This design was run with modified .lib files in place of the original ASAP7 PDK's. Gate delays, capacitances and power were changed (see the excerpt below), so these are not the results of the original ASAP7. The PDK's .lef, .gds and wire RC files are unchanged.

===== src/rtl/tft_init_pkg.sv =====
// tft_init_pkg
// Shared definitions for the TFT init sequencer: FSM state encoding, the
// ROM address window that is issued, the panel power-on delay points and
// a helper that converts a clock frequency into cycles per millisecond.
package tft_init_pkg;

    typedef enum logic [2:0] {
        ST_IDLE   = 3'd0,
        ST_LOAD   = 3'd1,
        ST_SEND   = 3'd2,
        ST_DELAY  = 3'd3,
        ST_STREAM = 3'd4
    } state_t;

    localparam logic [6:0] INIT_FIRST_ADDR = 7'd1;
    localparam logic [6:0] INIT_LAST_ADDR  = 7'd89;

    // Delay points: the wait follows the handshake of the listed address.
    localparam logic [6:0] DLY_ADDR_0 = 7'd10;
    localparam logic [6:0] DLY_ADDR_1 = 7'd20;
    localparam logic [6:0] DLY_ADDR_2 = 7'd22;
    localparam logic [6:0] DLY_ADDR_3 = 7'd86;
    localparam logic [7:0] DLY_MS_0   = 8'd40;
    localparam logic [7:0] DLY_MS_1   = 8'd10;
    localparam logic [7:0] DLY_MS_2   = 8'd50;
    localparam logic [7:0] DLY_MS_3   = 8'd50;

    // Milliseconds to wait after the given address; 0 means no delay point.
    function automatic logic [7:0] delay_ms(input logic [6:0] addr);
        logic [7:0] ms;
        case (addr)
            DLY_ADDR_0: ms = DLY_MS_0;
            DLY_ADDR_1: ms = DLY_MS_1;
            DLY_ADDR_2: ms = DLY_MS_2;
            DLY_ADDR_3: ms = DLY_MS_3;
            default:    ms = 8'd0;
        endcase
        return ms;
    endfunction

    // Clock cycles in one millisecond.
    function automatic int unsigned MS_CYCLES(input int unsigned freq);
        return freq / 32'd1000;
    endfunction

endpackage


===== src/rtl/tft_delay_timer.sv =====
// tft_delay_timer
// Loadable millisecond down-counter. A 32-bit prescaler counts MS_CYC clock
// cycles per millisecond; the ms counter counts milliseconds. After a load
// with ms = M, `expired` is high in exactly the M*MS_CYC-th following cycle.
// Ports:
//   clk, rst      clock, asynchronous active-high reset
//   clr           synchronous clear (sequence restart)
//   load, ms      start a new delay of `ms` milliseconds
//   expired       one-cycle pulse in the last cycle of the delay
module tft_delay_timer
    import tft_init_pkg::*;
#(
    parameter int unsigned MS_CYC = 32'd50000
) (
    input  logic       clk,
    input  logic       rst,
    input  logic       clr,
    input  logic       load,
    input  logic [7:0] ms,
    output logic       expired
);

    localparam logic [31:0] PRE_RELOAD = 32'(MS_CYC - 32'd1);

    logic [31:0] pre_cnt_r;
    logic [7:0]  ms_cnt_r;

    // Prescaler and millisecond counters; idle while ms_cnt_r is zero.
    always_ff @(posedge clk or posedge rst) begin
        if (rst) begin
            pre_cnt_r <= 32'd0;
            ms_cnt_r  <= 8'd0;
        end else if (clr) begin
            pre_cnt_r <= 32'd0;
            ms_cnt_r  <= 8'd0;
        end else if (load) begin
            pre_cnt_r <= PRE_RELOAD;
            ms_cnt_r  <= ms;
        end else if (ms_cnt_r != 8'd0) begin
            if (pre_cnt_r == 32'd0) begin
                pre_cnt_r <= PRE_RELOAD;
                ms_cnt_r  <= ms_cnt_r - 8'd1;
            end else begin
                pre_cnt_r <= pre_cnt_r - 32'd1;
            end
        end
    end

    // Last cycle of the last millisecond.
    always_comb begin
        expired = (ms_cnt_r == 8'd1) && (pre_cnt_r == 32'd0);
    end

endmodule


===== src/rtl/tft_init_sequencer.sv =====
// tft_init_sequencer
// Walks init ROM addresses 1..89, issuing each 17-bit word as an RS-tagged
// 16-bit transfer to the TFT SPI transmitter, then hands the transmitter to
// the pixel stream. Build macro TFT_INIT_DELAY_EN enables the panel
// power-on millisecond delays; without it delay points advance directly.
// Ports:
//   clk, rst                      clock, asynchronous active-high reset
//   start                         pulse: begin / restart the sequence
//   rom_addr, rom_data            combinational init ROM interface
//   tx_valid, tx_ready,
//   tx_data, tx_rs                transfer interface to the SPI transmitter
//   pix_valid, pix_ready, pix_data  pixel stream (owns tx after init)
//   busy, init_done               sequence status
module tft_init_sequencer
    import tft_init_pkg::*;
#(
    parameter int unsigned CLK_FREQ_HZ = 32'd50_000_000
) (
    input  logic        clk,
    input  logic        rst,
    input  logic        start,
    output logic [6:0]  rom_addr,
    input  logic [16:0] rom_data,
    output logic        tx_valid,
    input  logic        tx_ready,
    output logic [15:0] tx_data,
    output logic        tx_rs,
    input  logic        pix_valid,
    output logic        pix_ready,
    input  logic [15:0] pix_data,
    output logic        busy,
    output logic        init_done
);

    localparam int unsigned MS_CYC = MS_CYCLES(CLK_FREQ_HZ);

    state_t      state_r;
    state_t      state_s;
    logic [6:0]  rom_addr_r;
    logic [15:0] tx_data_r;
    logic        tx_rs_r;

    logic        addr_set_s;
    logic        addr_inc_s;
    logic        capture_s;
    logic        timer_load_s;
    logic        timer_clr_s;
    logic        timer_expired_s;
    logic [7:0]  cur_ms_s;

    assign cur_ms_s = delay_ms(rom_addr_r);

    tft_delay_timer #(
        .MS_CYC (MS_CYC)
    ) u_delay_timer (
        .clk     (clk),
        .rst     (rst),
        .clr     (timer_clr_s),
        .load    (timer_load_s),
        .ms      (cur_ms_s),
        .expired (timer_expired_s)
    );

    // Next-state and control decode.
    always_comb begin
        state_s      = state_r;
        addr_set_s   = 1'b0;
        addr_inc_s   = 1'b0;
        capture_s    = 1'b0;
        timer_load_s = 1'b0;
        timer_clr_s  = 1'b0;
        case (state_r)
            ST_IDLE: begin
                if (start) begin
                    state_s     = ST_LOAD;
                    addr_set_s  = 1'b1;
                    timer_clr_s = 1'b1;
                end else begin
                    state_s = ST_IDLE;
                end
            end
            ST_LOAD: begin
                capture_s = 1'b1;
                state_s   = ST_SEND;
            end
            ST_SEND: begin
                if (tx_ready) begin
`ifdef TFT_INIT_DELAY_EN
                    if (cur_ms_s != 8'd0) begin
                        state_s      = ST_DELAY;
                        timer_load_s = 1'b1;
                    end else if (rom_addr_r == INIT_LAST_ADDR) begin
                        state_s = ST_STREAM;
                    end else begin
                        state_s    = ST_LOAD;
                        addr_inc_s = 1'b1;
                    end
`else
                    if (rom_addr_r == INIT_LAST_ADDR) begin
                        state_s = ST_STREAM;
                    end else begin
                        state_s    = ST_LOAD;
                        addr_inc_s = 1'b1;
                    end
`endif
                end else begin
                    state_s = ST_SEND;
                end
            end
            ST_DELAY: begin
                if (timer_expired_s) begin
                    state_s    = ST_LOAD;
                    addr_inc_s = 1'b1;
                end else begin
                    state_s = ST_DELAY;
                end
            end
            ST_STREAM: begin
                // Restart; a pixel handshake this cycle is unaffected.
                if (start) begin
                    state_s     = ST_LOAD;
                    addr_set_s  = 1'b1;
                    timer_clr_s = 1'b1;
                end else begin
                    state_s = ST_STREAM;
                end
            end
            default: begin
                state_s = ST_IDLE;
            end
        endcase
    end

    // State, ROM address and captured word registers.
    always_ff @(posedge clk or posedge rst) begin
        if (rst) begin
            state_r    <= ST_IDLE;
            rom_addr_r <= 7'd0;
            tx_data_r  <= 16'd0;
            tx_rs_r    <= 1'b0;
        end else begin
            state_r <= state_s;
            if (addr_set_s) begin
                rom_addr_r <= INIT_FIRST_ADDR;
            end else if (addr_inc_s) begin
                rom_addr_r <= rom_addr_r + 7'd1;
            end
            if (capture_s) begin
                tx_data_r <= rom_data[15:0];
                tx_rs_r   <= rom_data[16];
            end
        end
    end

    // Output mux: the pixel stream drives the transmitter once init is done.
    always_comb begin
        rom_addr  = rom_addr_r;
        busy      = (state_r == ST_LOAD) || (state_r == ST_SEND) || (state_r == ST_DELAY);
        init_done = (state_r == ST_STREAM);
        if (state_r == ST_STREAM) begin
            tx_valid  = pix_valid;
            tx_data   = pix_data;
            tx_rs     = 1'b1;
            pix_ready = tx_ready;
        end else begin
            tx_valid  = (state_r == ST_SEND);
            tx_data   = tx_data_r;
            tx_rs     = tx_rs_r;
            pix_ready = 1'b0;
        end
    end

endmodule


===== config.mk =====
export PLATFORM = asap7
export DESIGN_NAME = tft_init_sequencer
export DESIGN_NICKNAME = d
export VERILOG_FILES = /design/src/rtl/tft_init_pkg.sv /design/src/rtl/tft_delay_timer.sv /design/src/rtl/tft_init_sequencer.sv
export SDC_FILE = /design/constraint.sdc
export NUM_CORES = 1
export LEC_CHECK = 0
export CORE_MARGIN = 1
export CORE_UTILIZATION = 60
export CORNER = TC
export DETAILED_ROUTE_END_ITERATION = 8
export DONT_BUFFER_PORTS = 1
export GPL_TIMING_DRIVEN = 1
export PLACE_DENSITY = 0.83
export SLEW_MARGIN = 20
export SYNTH_ARGS = -nofsm -noshare
export SYNTH_HDL_FRONTEND = slang
export SYNTH_HIERARCHICAL = 1
export SYNTH_MINIMUM_KEEP_SIZE = 0
export SYNTH_SLANG_ARGS = --single-unit
export TC_NLDM_LIB_FILES = /design/modified/asap7sc7p5t_AO_RVT_TT_nldm_211120.lib /design/modified/asap7sc7p5t_INVBUF_RVT_TT_nldm_220122.lib /design/modified/asap7sc7p5t_OA_RVT_TT_nldm_211120.lib /design/modified/asap7sc7p5t_SIMPLE_RVT_TT_nldm_211120.lib /design/modified/asap7sc7p5t_SEQ_RVT_TT_nldm_220123.lib

===== constraint.sdc =====
# times in ps, capacitances in fF
create_clock -name clk -period 560 [get_ports clk]
set_input_delay 28 -clock clk [delete_from_list [all_inputs] [get_ports clk]]
set_output_delay 28 -clock clk [all_outputs]
set_load 1 [all_outputs]

===== asap7_excerpts/config.mk =====
# Some lines of asap7/config.mk
# A value set with ?= is a default, which the design's own settings replace.
export DONT_USE_CELLS          = *x1p*_ASAP7* *xp*_ASAP7*
export DONT_USE_CELLS          += SDF* ICG*
export MIN_ROUTING_LAYER       ?= M2
export MIN_CLK_ROUTING_LAYER   ?= M4
export MAX_ROUTING_LAYER       ?= M7

===== asap7_excerpts/tech.lef =====
# Some lines of asap7/lef/asap7_tech_1x_201209.lef
LAYER M1
  TYPE ROUTING ;
  DIRECTION VERTICAL ;
  PITCH 0.036 ;
  WIDTH 0.018 ;
END M1
LAYER M2
  TYPE ROUTING ;
  DIRECTION HORIZONTAL ;
  WIDTH 0.018 ;
  PITCH 0.045 0.036 ;
END M2
LAYER M3
  TYPE ROUTING ;
  DIRECTION VERTICAL ;
  PITCH 0.036 ;
  WIDTH 0.018 ;
END M3
LAYER M4
  TYPE ROUTING ;
  DIRECTION HORIZONTAL ;
  PITCH 0.048 ;
  WIDTH 0.024 ;
END M4
LAYER M5
  TYPE ROUTING ;
  DIRECTION VERTICAL ;
  PITCH 0.048 ;
  WIDTH 0.024 ;
END M5
LAYER M6
  TYPE ROUTING ;
  DIRECTION HORIZONTAL ;
  PITCH 0.064 ;
  WIDTH 0.032 ;
END M6
LAYER M7
  TYPE ROUTING ;
  DIRECTION VERTICAL ;
  PITCH 0.064 ;
  WIDTH 0.032 ;
  TYPE ROUTING ;
  DIRECTION VERTICAL ;
END M7
# Some lines of asap7/lef/asap7sc7p5t_28_R_1x_220121a.lef
SITE asap7sc7p5t
  CLASS CORE ;
  SIZE 0.054 BY 0.270 ;
END asap7sc7p5t

===== asap7_excerpts/setRC.tcl =====
# Some lines of asap7/setRC.tcl
# Resistance in kohm and capacitance in fF, per um of wire. Final timing uses extracted values instead.
set_layer_rc -layer M2 -resistance 4.62311E-02 -capacitance 1.84542E-01
set_layer_rc -layer M3 -resistance 3.63251E-02 -capacitance 1.53955E-01
set_layer_rc -layer M4 -resistance 2.03083E-02 -capacitance 1.89434E-01
set_layer_rc -layer M5 -resistance 1.93005E-02 -capacitance 1.71593E-01
set_layer_rc -layer M6 -resistance 1.18619E-02 -capacitance 1.76146E-01
set_layer_rc -layer M7 -resistance 1.25311E-02 -capacitance 1.47030E-01
set_wire_rc -signal -resistance 3.23151E-02 -capacitance 1.73323E-01
set_wire_rc -clock -resistance 5.13971E-02 -capacitance 1.44549E-01

===== asap7_excerpts/modified/cells.lib =====
/* modified .lib (not the original values) */
/* Excerpt of the modified library that the flow read. It holds, for a selection of cell families,
   the type with the most instances after synthesis. It also covers part of the worst setup path
   after synthesis. Some of that path's arcs have their delay table, with only the index points near
   the path's slews and loads. Where several tables fit an arc's edges, the slowest sets its delay;
   tables that set no delay on this path are left out. The other tables are samples, cut to their
   first index points. All files have the units and conditions of the first. Other cells, attributes
   and tables are omitted. */
/* /design/modified/asap7sc7p5t_AO_RVT_TT_nldm_211120.lib (modified) */
library (asap7sc7p5t_AO_RVT_TT_nldm_211120) {
  delay_model : table_lookup;
  capacitive_load_unit (1,ff);
  leakage_power_unit : "1pW";
  time_unit : "1ps";
  voltage_unit : "1V";
  input_threshold_pct_fall : 50;
  input_threshold_pct_rise : 50;
  nom_voltage : 0.7;
  output_threshold_pct_fall : 50;
  output_threshold_pct_rise : 50;
  slew_lower_threshold_pct_fall : 10;
  slew_lower_threshold_pct_rise : 10;
  slew_upper_threshold_pct_fall : 90;
  slew_upper_threshold_pct_rise : 90;
  lu_table_template (delay_template_7x7_x1) {
    variable_1 : input_net_transition;
    variable_2 : total_output_net_capacitance;
  }
  power_lut_template (power_template_7x7_x1) {
    variable_1 : input_transition_time;
    variable_2 : total_output_net_capacitance;
  }
  cell (AO21x1_ASAP7_75t_R) {
    area : 0.08748;
    leakage_power () {
      value : 94.6397;
    }
    pin (Y) {
      direction : output;
      function : "(A1 * A2) + (B)";
      timing () {
        related_pin : "A1";
        timing_sense : positive_unate;
        timing_type : combinational;
        cell_rise (delay_template_7x7_x1) {
          index_1 ("5, 10, 20");
          index_2 ("0.72, 1.44, 2.88");
          values ( \
            "14.4725, 17.3131, 22.4747", \
            "15.4342, 18.2734, 23.4303", \
            "17.2006, 20.0428, 25.2102" \
          );
        }
      }
      internal_power () {
        related_pin : "B";
        when : "(!A1 * !A2)";
        rise_power (power_template_7x7_x1) {
          index_1 ("5, 10");
          index_2 ("0.72, 1.44, 2.88");
          values ( \
            "0.0929862, 0.0967159, 0.0997694", \
            "0.089159, 0.092678, 0.0958438" \
          );
        }
      }
    }
    pin (A1) {
      direction : input;
      capacitance : 0.828477;
      rise_capacitance : 0.828477;
      fall_capacitance : 0.815744;
    }
    pin (A2) {
      direction : input;
      capacitance : 0.84933;
      rise_capacitance : 0.84933;
      fall_capacitance : 0.848719;
    }
    pin (B) {
      direction : input;
      capacitance : 0.850398;
      rise_capacitance : 0.84112;
      fall_capacitance : 0.850398;
    }
  }
}
/* /design/modified/asap7sc7p5t_INVBUF_RVT_TT_nldm_220122.lib (modified) */
library (asap7sc7p5t_INVBUF_RVT_TT_nldm_211120) {
  lu_table_template (delay_template_7x7_x1) {
    variable_1 : input_net_transition;
    variable_2 : total_output_net_capacitance;
  }
  cell (BUFx3_ASAP7_75t_R) {
    area : 0.08748;
    leakage_power () {
      value : 96.1789;
    }
    pin (Y) {
      direction : output;
      function : "A";
    }
    pin (A) {
      direction : input;
      capacitance : 0.755508;
      rise_capacitance : 0.755508;
      fall_capacitance : 0.755479;
    }
  }
  cell (BUFx6f_ASAP7_75t_R) {
    area : 0.1458;
    pin (Y) {
      direction : output;
      function : "A";
      timing () {
        related_pin : "A";
        timing_sense : positive_unate;
        timing_type : combinational;
        cell_rise (delay_template_7x7_x1) {
          index_1 ("20, 40");
          index_2 ("5.76, 11.52");
          values ( \
            "30.0998, 35.8674", \
            "36.9794, 42.8104" \
          );
        }
      }
    }
    pin (A) {
      direction : input;
      capacitance : 1.44344;
      rise_capacitance : 1.44203;
      fall_capacitance : 1.44344;
    }
  }
  cell (INVx1_ASAP7_75t_R) {
    area : 0.04374;
    leakage_power () {
      value : 28.6489;
    }
    pin (Y) {
      direction : output;
      function : "!A";
      timing () {
        related_pin : "A";
        timing_sense : negative_unate;
        timing_type : combinational;
        cell_fall (delay_template_7x7_x1) {
          index_1 ("20, 40");
          index_2 ("0.72, 1.44, 2.88");
          values ( \
            "7.98382, 10.5657, 14.5373", \
            "10.4825, 14.0799, 19.4207" \
          );
        }
      }
    }
    pin (A) {
      direction : input;
      capacitance : 0.68812;
      rise_capacitance : 0.68812;
      fall_capacitance : 0.687808;
    }
  }
}
/* /design/modified/asap7sc7p5t_OA_RVT_TT_nldm_211120.lib (modified) */
library (asap7sc7p5t_OA_RVT_TT_nldm_211120) {
  lu_table_template (delay_template_7x7_x1) {
    variable_1 : input_net_transition;
    variable_2 : total_output_net_capacitance;
  }
  power_lut_template (power_template_7x7_x1) {
    variable_1 : input_transition_time;
    variable_2 : total_output_net_capacitance;
  }
  cell (OA211x2_ASAP7_75t_R) {
    area : 0.11664;
    pin (Y) {
      direction : output;
      function : "(A1 * B * C) + (A2 * B * C)";
      timing () {
        related_pin : "C";
        timing_sense : positive_unate;
        timing_type : combinational;
        when : "(A1 * A2 * B)";
        cell_fall (delay_template_7x7_x1) {
          index_1 ("10, 20");
          index_2 ("1.44, 2.88");
          values ( \
            "27.0535, 29.9085", \
            "29.4728, 32.3247" \
          );
        }
      }
    }
    pin (A1) {
      direction : input;
      capacitance : 0.575949;
      rise_capacitance : 0.570085;
      fall_capacitance : 0.575949;
    }
    pin (A2) {
      direction : input;
      capacitance : 0.609951;
      rise_capacitance : 0.609648;
      fall_capacitance : 0.609951;
    }
    pin (B) {
      direction : input;
      capacitance : 0.464698;
      rise_capacitance : 0.464698;
      fall_capacitance : 0.457308;
    }
    pin (C) {
      direction : input;
      capacitance : 0.477256;
      rise_capacitance : 0.477256;
      fall_capacitance : 0.46711;
    }
  }
  cell (OA21x2_ASAP7_75t_R) {
    area : 0.10206;
    leakage_power () {
      value : 156.483;
    }
    pin (Y) {
      direction : output;
      function : "(A1 * B) + (A2 * B)";
      internal_power () {
        related_pin : "B";
        when : "(!A1 * A2)";
        rise_power (power_template_7x7_x1) {
          index_1 ("5, 10");
          index_2 ("1.44, 2.88");
          values ( \
            "0.175065, 0.183525", \
            "0.171332, 0.179537" \
          );
        }
      }
    }
    pin (A1) {
      direction : input;
      capacitance : 0.654527;
      rise_capacitance : 0.645631;
      fall_capacitance : 0.654527;
    }
    pin (A2) {
      direction : input;
      capacitance : 0.690171;
      rise_capacitance : 0.68903;
      fall_capacitance : 0.690171;
    }
    pin (B) {
      direction : input;
      capacitance : 0.675732;
      rise_capacitance : 0.675732;
      fall_capacitance : 0.666831;
    }
  }
}
/* /design/modified/asap7sc7p5t_SIMPLE_RVT_TT_nldm_211120.lib (modified) */
library (asap7sc7p5t_SIMPLE_RVT_TT_nldm_211120) {
  lu_table_template (delay_template_7x7_x1) {
    variable_1 : input_net_transition;
    variable_2 : total_output_net_capacitance;
  }
  cell (AND2x2_ASAP7_75t_R) {
    area : 0.08748;
    leakage_power () {
      value : 109.344;
    }
    pin (Y) {
      direction : output;
      function : "(A * B)";
    }
    pin (A) {
      direction : input;
      capacitance : 0.502659;
      rise_capacitance : 0.502659;
      fall_capacitance : 0.488907;
    }
    pin (B) {
      direction : input;
      capacitance : 0.547375;
      rise_capacitance : 0.547066;
      fall_capacitance : 0.547375;
    }
  }
  cell (AND4x2_ASAP7_75t_R) {
    area : 0.11664;
    pin (Y) {
      direction : output;
      function : "(A * B * C * D)";
      timing () {
        related_pin : "A";
        timing_sense : positive_unate;
        timing_type : combinational;
        cell_rise (delay_template_7x7_x1) {
          index_1 ("5, 10, 20, 40, 80");
          index_2 ("1.44, 2.88, 5.76");
          values ( \
            "42.2875, 48.3483, 58.281", \
            "43.5837, 49.7228, 59.6202", \
            "46.8804, 53.0036, 62.8902", \
            "54.4714, 60.5396, 70.4005", \
            "66.0129, 72.2137, 82.2888" \
          );
        }
      }
    }
    pin (A) {
      direction : input;
      capacitance : 0.617866;
      rise_capacitance : 0.616859;
      fall_capacitance : 0.617866;
    }
    pin (B) {
      direction : input;
      capacitance : 0.573201;
      rise_capacitance : 0.573201;
      fall_capacitance : 0.561831;
    }
    pin (C) {
      direction : input;
      capacitance : 0.57063;
      rise_capacitance : 0.57063;
      fall_capacitance : 0.557891;
    }
    pin (D) {
      direction : input;
      capacitance : 0.588449;
      rise_capacitance : 0.588449;
      fall_capacitance : 0.575253;
    }
  }
  cell (NAND2x1_ASAP7_75t_R) {
    area : 0.08748;
    leakage_power () {
      value : 57.4784;
    }
    pin (Y) {
      direction : output;
      function : "(!A) + (!B)";
      timing () {
        related_pin : "A";
        timing_sense : negative_unate;
        timing_type : combinational;
        cell_rise (delay_template_7x7_x1) {
          index_1 ("10, 20");
          index_2 ("0.72, 1.44, 2.88");
          values ( \
            "8.82752, 11.0624, 15.2688", \
            "11.498, 13.6908, 17.9493" \
          );
        }
      }
    }
    pin (A) {
      direction : input;
      capacitance : 1.28724;
      rise_capacitance : 1.28724;
      fall_capacitance : 1.24016;
    }
    pin (B) {
      direction : input;
      capacitance : 1.28743;
      rise_capacitance : 1.2855;
      fall_capacitance : 1.28743;
    }
  }
  cell (NOR2x1_ASAP7_75t_R) {
    area : 0.08748;
    leakage_power () {
      value : 42.6727;
    }
    pin (Y) {
      direction : output;
      function : "(!A * !B)";
      timing () {
        related_pin : "A";
        timing_sense : negative_unate;
        timing_type : combinational;
        cell_rise (delay_template_7x7_x1) {
          index_1 ("5, 10, 20");
          index_2 ("0.72, 1.44, 2.88");
          values ( \
            "6.7422, 8.78036, 12.7955", \
            "7.83449, 9.88874, 13.9248", \
            "9.56874, 11.8546, 15.9123" \
          );
        }
      }
    }
    pin (A) {
      direction : input;
      capacitance : 0.981333;
      rise_capacitance : 0.944468;
      fall_capacitance : 0.981333;
    }
    pin (B) {
      direction : input;
      capacitance : 0.996836;
      rise_capacitance : 0.996836;
      fall_capacitance : 0.994416;
    }
  }
  cell (OR3x1_ASAP7_75t_R) {
    area : 0.08748;
    leakage_power () {
      value : 41.4903;
    }
    pin (Y) {
      direction : output;
      function : "(A) + (B) + (C)";
      timing () {
        related_pin : "B";
        timing_sense : positive_unate;
        timing_type : combinational;
        cell_fall (delay_template_7x7_x1) {
          index_1 ("10, 20, 40");
          index_2 ("0.72, 1.44, 2.88");
          values ( \
            "35.4275, 39.8737, 47.2366", \
            "38.398, 42.846, 50.2046", \
            "43.9535, 48.4557, 55.8748" \
          );
        }
      }
    }
    pin (A) {
      direction : input;
      capacitance : 0.709811;
      rise_capacitance : 0.709811;
      fall_capacitance : 0.707294;
    }
    pin (B) {
      direction : input;
      capacitance : 0.663674;
      rise_capacitance : 0.650092;
      fall_capacitance : 0.663674;
    }
    pin (C) {
      direction : input;
      capacitance : 0.664018;
      rise_capacitance : 0.649168;
      fall_capacitance : 0.664018;
    }
  }
  cell (TIEHIx1_ASAP7_75t_R) {
    area : 0.04374;
    leakage_power () {
      value : 0.42088;
    }
    pin (H) {
      direction : output;
      function : "1";
    }
  }
  cell (XNOR2x2_ASAP7_75t_R) {
    area : 0.16038;
    leakage_power () {
      value : 184.499;
    }
    pin (Y) {
      direction : output;
      function : "(A * B) + (!A * !B)";
      timing () {
        related_pin : "A";
        timing_sense : positive_unate;
        timing_type : combinational;
        when : "B";
        cell_rise (delay_template_7x7_x1) {
          index_1 ("5, 10, 20");
          index_2 ("1.44, 2.88, 5.76");
          values ( \
            "17.8753, 20.892, 26.0726", \
            "18.8178, 21.8341, 27.0158", \
            "20.6529, 23.6592, 28.8216" \
          );
        }
      }
    }
    pin (A) {
      direction : input;
      capacitance : 1.13801;
      rise_capacitance : 1.13302;
      fall_capacitance : 1.13801;
    }
    pin (B) {
      direction : input;
      capacitance : 1.10021;
      rise_capacitance : 1.10021;
      fall_capacitance : 0.977851;
    }
  }
}
/* /design/modified/asap7sc7p5t_SEQ_RVT_TT_nldm_220123.lib (modified) */
library (asap7sc7p5t_SEQ_RVT_TT_nldm_220123) {
  lu_table_template (delay_template_7x7) {
    variable_1 : input_net_transition;
    variable_2 : total_output_net_capacitance;
  }
  power_lut_template (passive_power_template_7x1) {
    variable_1 : input_transition_time;
  }
  cell (DFFASRHQNx1_ASAP7_75t_R) {
    area : 0.37908;
    leakage_power () {
      value : 161.591;
    }
    pin (QN) {
      direction : output;
      function : "IQN";
      timing () {
        related_pin : "CLK";
        timing_sense : non_unate;
        timing_type : rising_edge;
        cell_rise (delay_template_7x7) {
          index_1 ("5, 10");
          index_2 ("1.44, 2.88, 5.76, 11.52");
          values ( \
            "72.8497, 83.8521, 102.05, 133.369", \
            "75.0723, 86.0822, 104.282, 135.601" \
          );
        }
      }
    }
    pin (CLK) {
      direction : input;
      capacitance : 0.449012;
      rise_capacitance : 0.449012;
      fall_capacitance : 0.447263;
      internal_power () {
        when : "(!D * !RESETN * !SETN * !QN)";
        rise_power (passive_power_template_7x1) {
          index_1 ("5, 10, 20");
          values ( \
            "0.202931, 0.200722, 0.197013" \
          );
        }
      }
    }
    pin (D) {
      direction : input;
      capacitance : 0.544829;
      rise_capacitance : 0.544829;
      fall_capacitance : 0.541992;
    }
    pin (RESETN) {
      direction : input;
      capacitance : 0.717596;
      rise_capacitance : 0.717596;
      fall_capacitance : 0.715204;
    }
    pin (SETN) {
      direction : input;
      capacitance : 1.04707;
      rise_capacitance : 1.04492;
      fall_capacitance : 1.04707;
    }
    ff (IQN,IQNN) {
      clear : "!SETN";
      clocked_on : "CLK";
      next_state : "!D";
      preset : "!RESETN";
    }
  }
}

(results with the modified .lib)
# The excerpt's cells in the synthesized netlist
[synth_cells_by_type]
columns = ["cell", "count", "total_area_um2"]
rows = [
  ["DFFASRHQNx1", 67, 25.398],
  ["OA21x2", 40, 4.082],
  ["AO21x1", 36, 3.149],
  ["NAND2x1", 31, 2.712],
  ["AND2x2", 29, 2.537],
  ["INVx1", 29, 1.268],
  ["NOR2x1", 23, 2.012],
  ["XNOR2x2", 19, 3.047],
  ["AND4x2", 12, 1.400],
  ["OR3x1", 11, 0.962],
  ["BUFx3", 9, 0.787],
  ["BUFx6f", 7, 1.021],
  ["OA211x2", 4, 0.467],
  ["TIEHIx1", 2, 0.087],
  ["other types (27)", 105, 11.402],
  ["total", 424, 60.332],
]

# Slew, load and delay along the worst setup path after synthesis
# No wires, ideal clock.
[synth_launch]
kind = "register to register"
launch_clk_at_ps = 0.0
[synth_arcs]
columns = ["cell", "pins", "edges", "input_transition_ps", "output_load_fF", "cell_delay_ps"]
rows = [
  ["DFFASRHQNx1", "CLK to QN", "rise to rise", 0.0, 4.75, 93.4],
  ["AND4x2", "A to Y", "rise to rise", 70.8, 1.44, 63.4],
  ["BUFx6f", "A to Y", "rise to rise", 23.1, 6.57, 32.0],
  ["AND4x2", "A to Y", "rise to rise", 19.3, 2.42, 50.8],
  ["AND3x1", "C to Y", "rise to rise", 27.6, 1.90, 42.5],
  ["AND3x1", "B to Y", "rise to rise", 30.3, 2.13, 45.5],
  ["INVx1", "A to Y", "rise to fall", 32.3, 0.68, 9.3],
  ["OR4x2", "D to Y", "fall to fall", 9.9, 2.36, 61.4],
  ["OR3x1", "B to Y", "fall to fall", 26.3, 0.47, 38.6],
  ["OA211x2", "C to Y", "fall to fall", 13.4, 1.24, 27.5],
  ["NAND2x1", "A to Y", "fall to rise", 10.4, 0.54, 8.4],
]
[synth_capture]
arrival_time_ps = 472.7
required_time_ps = 535.5
slack_ps = 62.8

(results with the modified .lib)
==> impl_metrics.csv <==
group,metric,value,unit
placement,place_hpwl,771,um
synth,synth-seq-cells,67,
route,vias,4521,
worst_setup_path,startpoint_type,"flop",
clock_tree,clkLatencyLatePin,94,ps
placement,port_buffers,0,
power,p_per_area,8080,nW/um^2
cells_and_area,fill_cells,452,
route,postRouteAntennaNets,0,
clock_tree,h-tree-depth,3,
route,post-route-drc-count,0,
timing,drv_slew,0,
clock_tree,cts_buffers,9,
power,leakage,33.6,nW
worst_setup_path,crit_path_end_kind,"flop",
synth,synthAdderAreaFrac,0,%
placement,dpl_cell_area,63.9,um^2
clock_tree,cts_root_buf,"BUFx2",
cells_and_area,insertedDiodeCount,0,
die,ioPinCount,66,
global_route,grt_overflow,0,
cells_and_area,syn_to_final_growth,17.5,%
clock_tree,cts_sinks,67,
route,wire_per_inst,1.85,um
timing,hold_ws,14.1,ps
power,vdd_ir_drop_max,3.83,mV
die,die_area,145,um^2
flow_run,maxCapViolCount,0,
synth,synth-simple-area-share,27.9,%
outcome,outcome,"finished, final reports clean",
synth,synth_compound_area_share,18.1,%
synth,synth-xor-area-share,5.05,%
worst_setup_path,cp.required,637,ps
route,first_iter_violations,124,
die,die_y,12.0,um
die,initial_core_util,62.1,%
route,wl_m4,129,um
timing,finalSetupTns,0,ps
min_path,hold_class,"input pin to flop",
global_route,grt_pass1_wl,1.97,mm
timing,final_hold_viol_count,0,
min_path,hold-path-cell-count,5,
timing,slew_headroom,35.2,%
synth,syn_area,60.3,um^2
timing,rsz0062_at_grt,"no",
global_route,grt_pass1_vias,4168,
cells_and_area,design_area,70.9,um^2
synth,synth_comb_area_leader,"simple AND/OR/NAND/NOR gates",
route,via_per_inst,7.01,
route,m2_length,412,um
clock_tree,clockBufferDepth,2,
timing,worst_slew_pin_slew,207,ps
route,dr_wl_m3,605,um
synth,seq_area_frac_synth,42.1,%
timing,setup-violations-final,0,
global_route,grt_start_max_net_pins,34,
clock_tree,cts_setup_buffers,0,
synth,synth_cells,424,
synth,ys.warnings.count,33,
cells_and_area,drive_gt1_share,38.7,%
placement,place_congestion,0.562,
worst_setup_path,critPathKind,"flop to flop",
worst_setup_path,crit_fanout,9,
worst_setup_path,ff2ff_path_depth,9,
global_route,grt_usage,10.1,%
worst_setup_path,crit_arrival,593,ps
clock_tree,cts_resized,0,
timing,skew,9.38,ps
synth,avgSynthCellArea,0.142,um^2
synth,synth.distinct_cells,41,
cells_and_area,nNetsFinal,608,
timing,period_share,92.2,%
clock_tree,clkSlewWorstSetupHoldPaths,46,ps
timing,max_freq,1.94,GHz
route,wl,1.19,mm
clock_tree,cts_tree,"built",
route,topRoutingLayerUsed,"M5",
timing,min_period,516,ps
die,die_w,12.0,um
route,dr.pass1.iters,4,
die,core,97.1,um^2
die,rows,36,
[critical path, cell delays in order (launching register included)]
cell and delay, ps:
DFFASRHQNx1 104, AND4x2 81, AND4x2 67, AND3x1 46, AND3x1 50, INVx1 11
OR4x2 63, OR3x1 40, OA211x2 28, NAND2x1 9
[cell usage in the layout (no fill, tap or decap), types with 11 or more instances in the layout]
| master | instances |
|---|---|
| AND2x2 | 29 |
| AND4x1 | 13 |
| OA21x2 | 40 |
| DFFASRHQNx1 | 67 |
| NAND2x1 | 31 |
| AO21x1 | 36 |
| AND3x1 | 28 |
| XNOR2x2 | 19 |
| OR3x1 | 11 |
| BUFx2 | 90 |
| INVx1 | 29 |
| NOR2x1 | 23 |
| AND4x2 | 12 |
| TIEHIx1 | 67 |
[layout make-up]
class / instances / area, um^2 / area share, %
clock buffer: 12 / 1.08 / 1.52
timing repair buffer: 87 / 6.62 / 9.34
tie: 74 / 3.24 / 4.57
multi-input combinational: 298 / 30.8 / 43.4
sequential: 67 / 25.4 / 35.8
clock inverter: 2 / 0.131 / 0.185
tap: 72 / 2.10 / 2.96
inverter: 33 / 1.56 / 2.20
[report_power, final]
group,internal [mW],switching [mW],total (mW)
clock network,0.0222,0.0478,0.0699
registers,0.136,0.0547,0.190
logic,0.142,0.170,0.312
total,0.300,0.272,0.573
[cells by family (layout without fill, tap and decap cells)]
group | count (synthesis) | after routing
XOR/XNOR | 19 | 19
AND/OR/NAND/NOR | 174 | 174
flip-flops | 67 | 67
other | 3 | 74
AO/OA/AOI/OAI | 105 | 105
buffers and inverters | 56 | 134
[sequential cells by signal, summed over array words and instances (netlist names)]
name,count
rom_addr,7
state_r,3
tx_data_r,16
tx_rs_r,1
u_delay_timer/ms_cnt_r,8
u_delay_timer/pre_cnt_r,32
[metrics by stage]
stage | worst slack, ps | power, mW | std cells | util (%)
finish | 43.8 | 0.573 | 645 | 73.0
global route | 28.8 | 0.592 | 645 | 73.0
CTS | 48.2 | 0.565 | 645 | 73.0
detailed placement | 55.9 | 0.469 | 551 | 65.8
global placement | 64.6 | 0.464 | 549 | 65.5
floorplan | 62.8 | 0.451 | 495 | -
[timing repair]
action | 4_1_cts | 5_1_grt
hold endpoints to repair | 99 | 0
setup endpoints to repair | 0 | 0
hold buffers | 80 | 0
[layer usage]
layer	track usage, %	vias up
M1	-	1697
M2	23.6	2445
M3	20.2	336
M4	2.66	43
M5	2.95	0
M6	0	0
M7	0	-
[cell usage after synthesis]
| master | instances | share of area, % |
|---|---|---|
| AND3x2 | 1 | 0.17 |
| INVx6 | 1 | 0.19 |
| AO32x1 | 5 | 0.97 |
| XNOR2x2 | 19 | 5.1 |
| NAND2x1 | 31 | 4.5 |
| AO21x1 | 36 | 5.2 |
| OA31x2 | 1 | 0.36 |
| OR4x1 | 7 | 1.2 |
| BUFx4f | 1 | 0.19 |
| OA211x2 | 4 | 0.77 |
| AND5x1 | 5 | 0.97 |
| OAI22x1 | 2 | 0.48 |
| BUFx2 | 5 | 0.60 |
| AOI21x1 | 9 | 1.7 |
| OA21x2 | 40 | 6.8 |
| NOR2x1 | 23 | 3.3 |
| OR3x2 | 1 | 0.17 |
| AND2x2 | 29 | 4.2 |
| AND4x1 | 13 | 2.2 |
| NAND3x1 | 4 | 1.1 |
| OR2x2 | 1 | 0.14 |
| OR2x4 | 3 | 0.58 |
| AND3x1 | 28 | 4.1 |
| OAI21x1 | 4 | 0.77 |
| OR5x1 | 1 | 0.19 |
| OR4x2 | 1 | 0.19 |
| BUFx8 | 1 | 0.29 |
| AO33x2 | 3 | 0.72 |
| BUFx6f | 7 | 1.7 |
| AOI211x1 | 1 | 0.29 |
| AND4x2 | 12 | 2.3 |
| TIEHIx1 | 2 | 0.14 |
| INVx2 | 3 | 0.29 |
| INVx1 | 29 | 2.1 |
| NOR2x2 | 1 | 0.24 |
| TIELOx1 | 1 | 0.072 |
| DFFASRHQNx1 | 67 | 42 |
| BUFx3 | 9 | 1.3 |
| NOR3x1 | 1 | 0.27 |
| AND5x2 | 1 | 0.48 |
| OR3x1 | 11 | 1.6 |
[worst paths after layout]
path                                              end  slack (ps)                        from
setup / recovery                          rom_addr[3]          44  u_delay_timer/pre_cnt_r[1]
hold / removal                          tx_data_r[14]          14                rom_data[14]
setup reg to reg                          rom_addr[3]          44  u_delay_timer/pre_cnt_r[1]
hold reg to reg            u_delay_timer/pre_cnt_r[3]          65  u_delay_timer/pre_cnt_r[3]
max in group asynchronous                 rom_addr[4]         492                         rst
min in group asynchronous                tx_data_r[7]          16                         rst
Note: power is estimated with default switching activity, not from simulation.
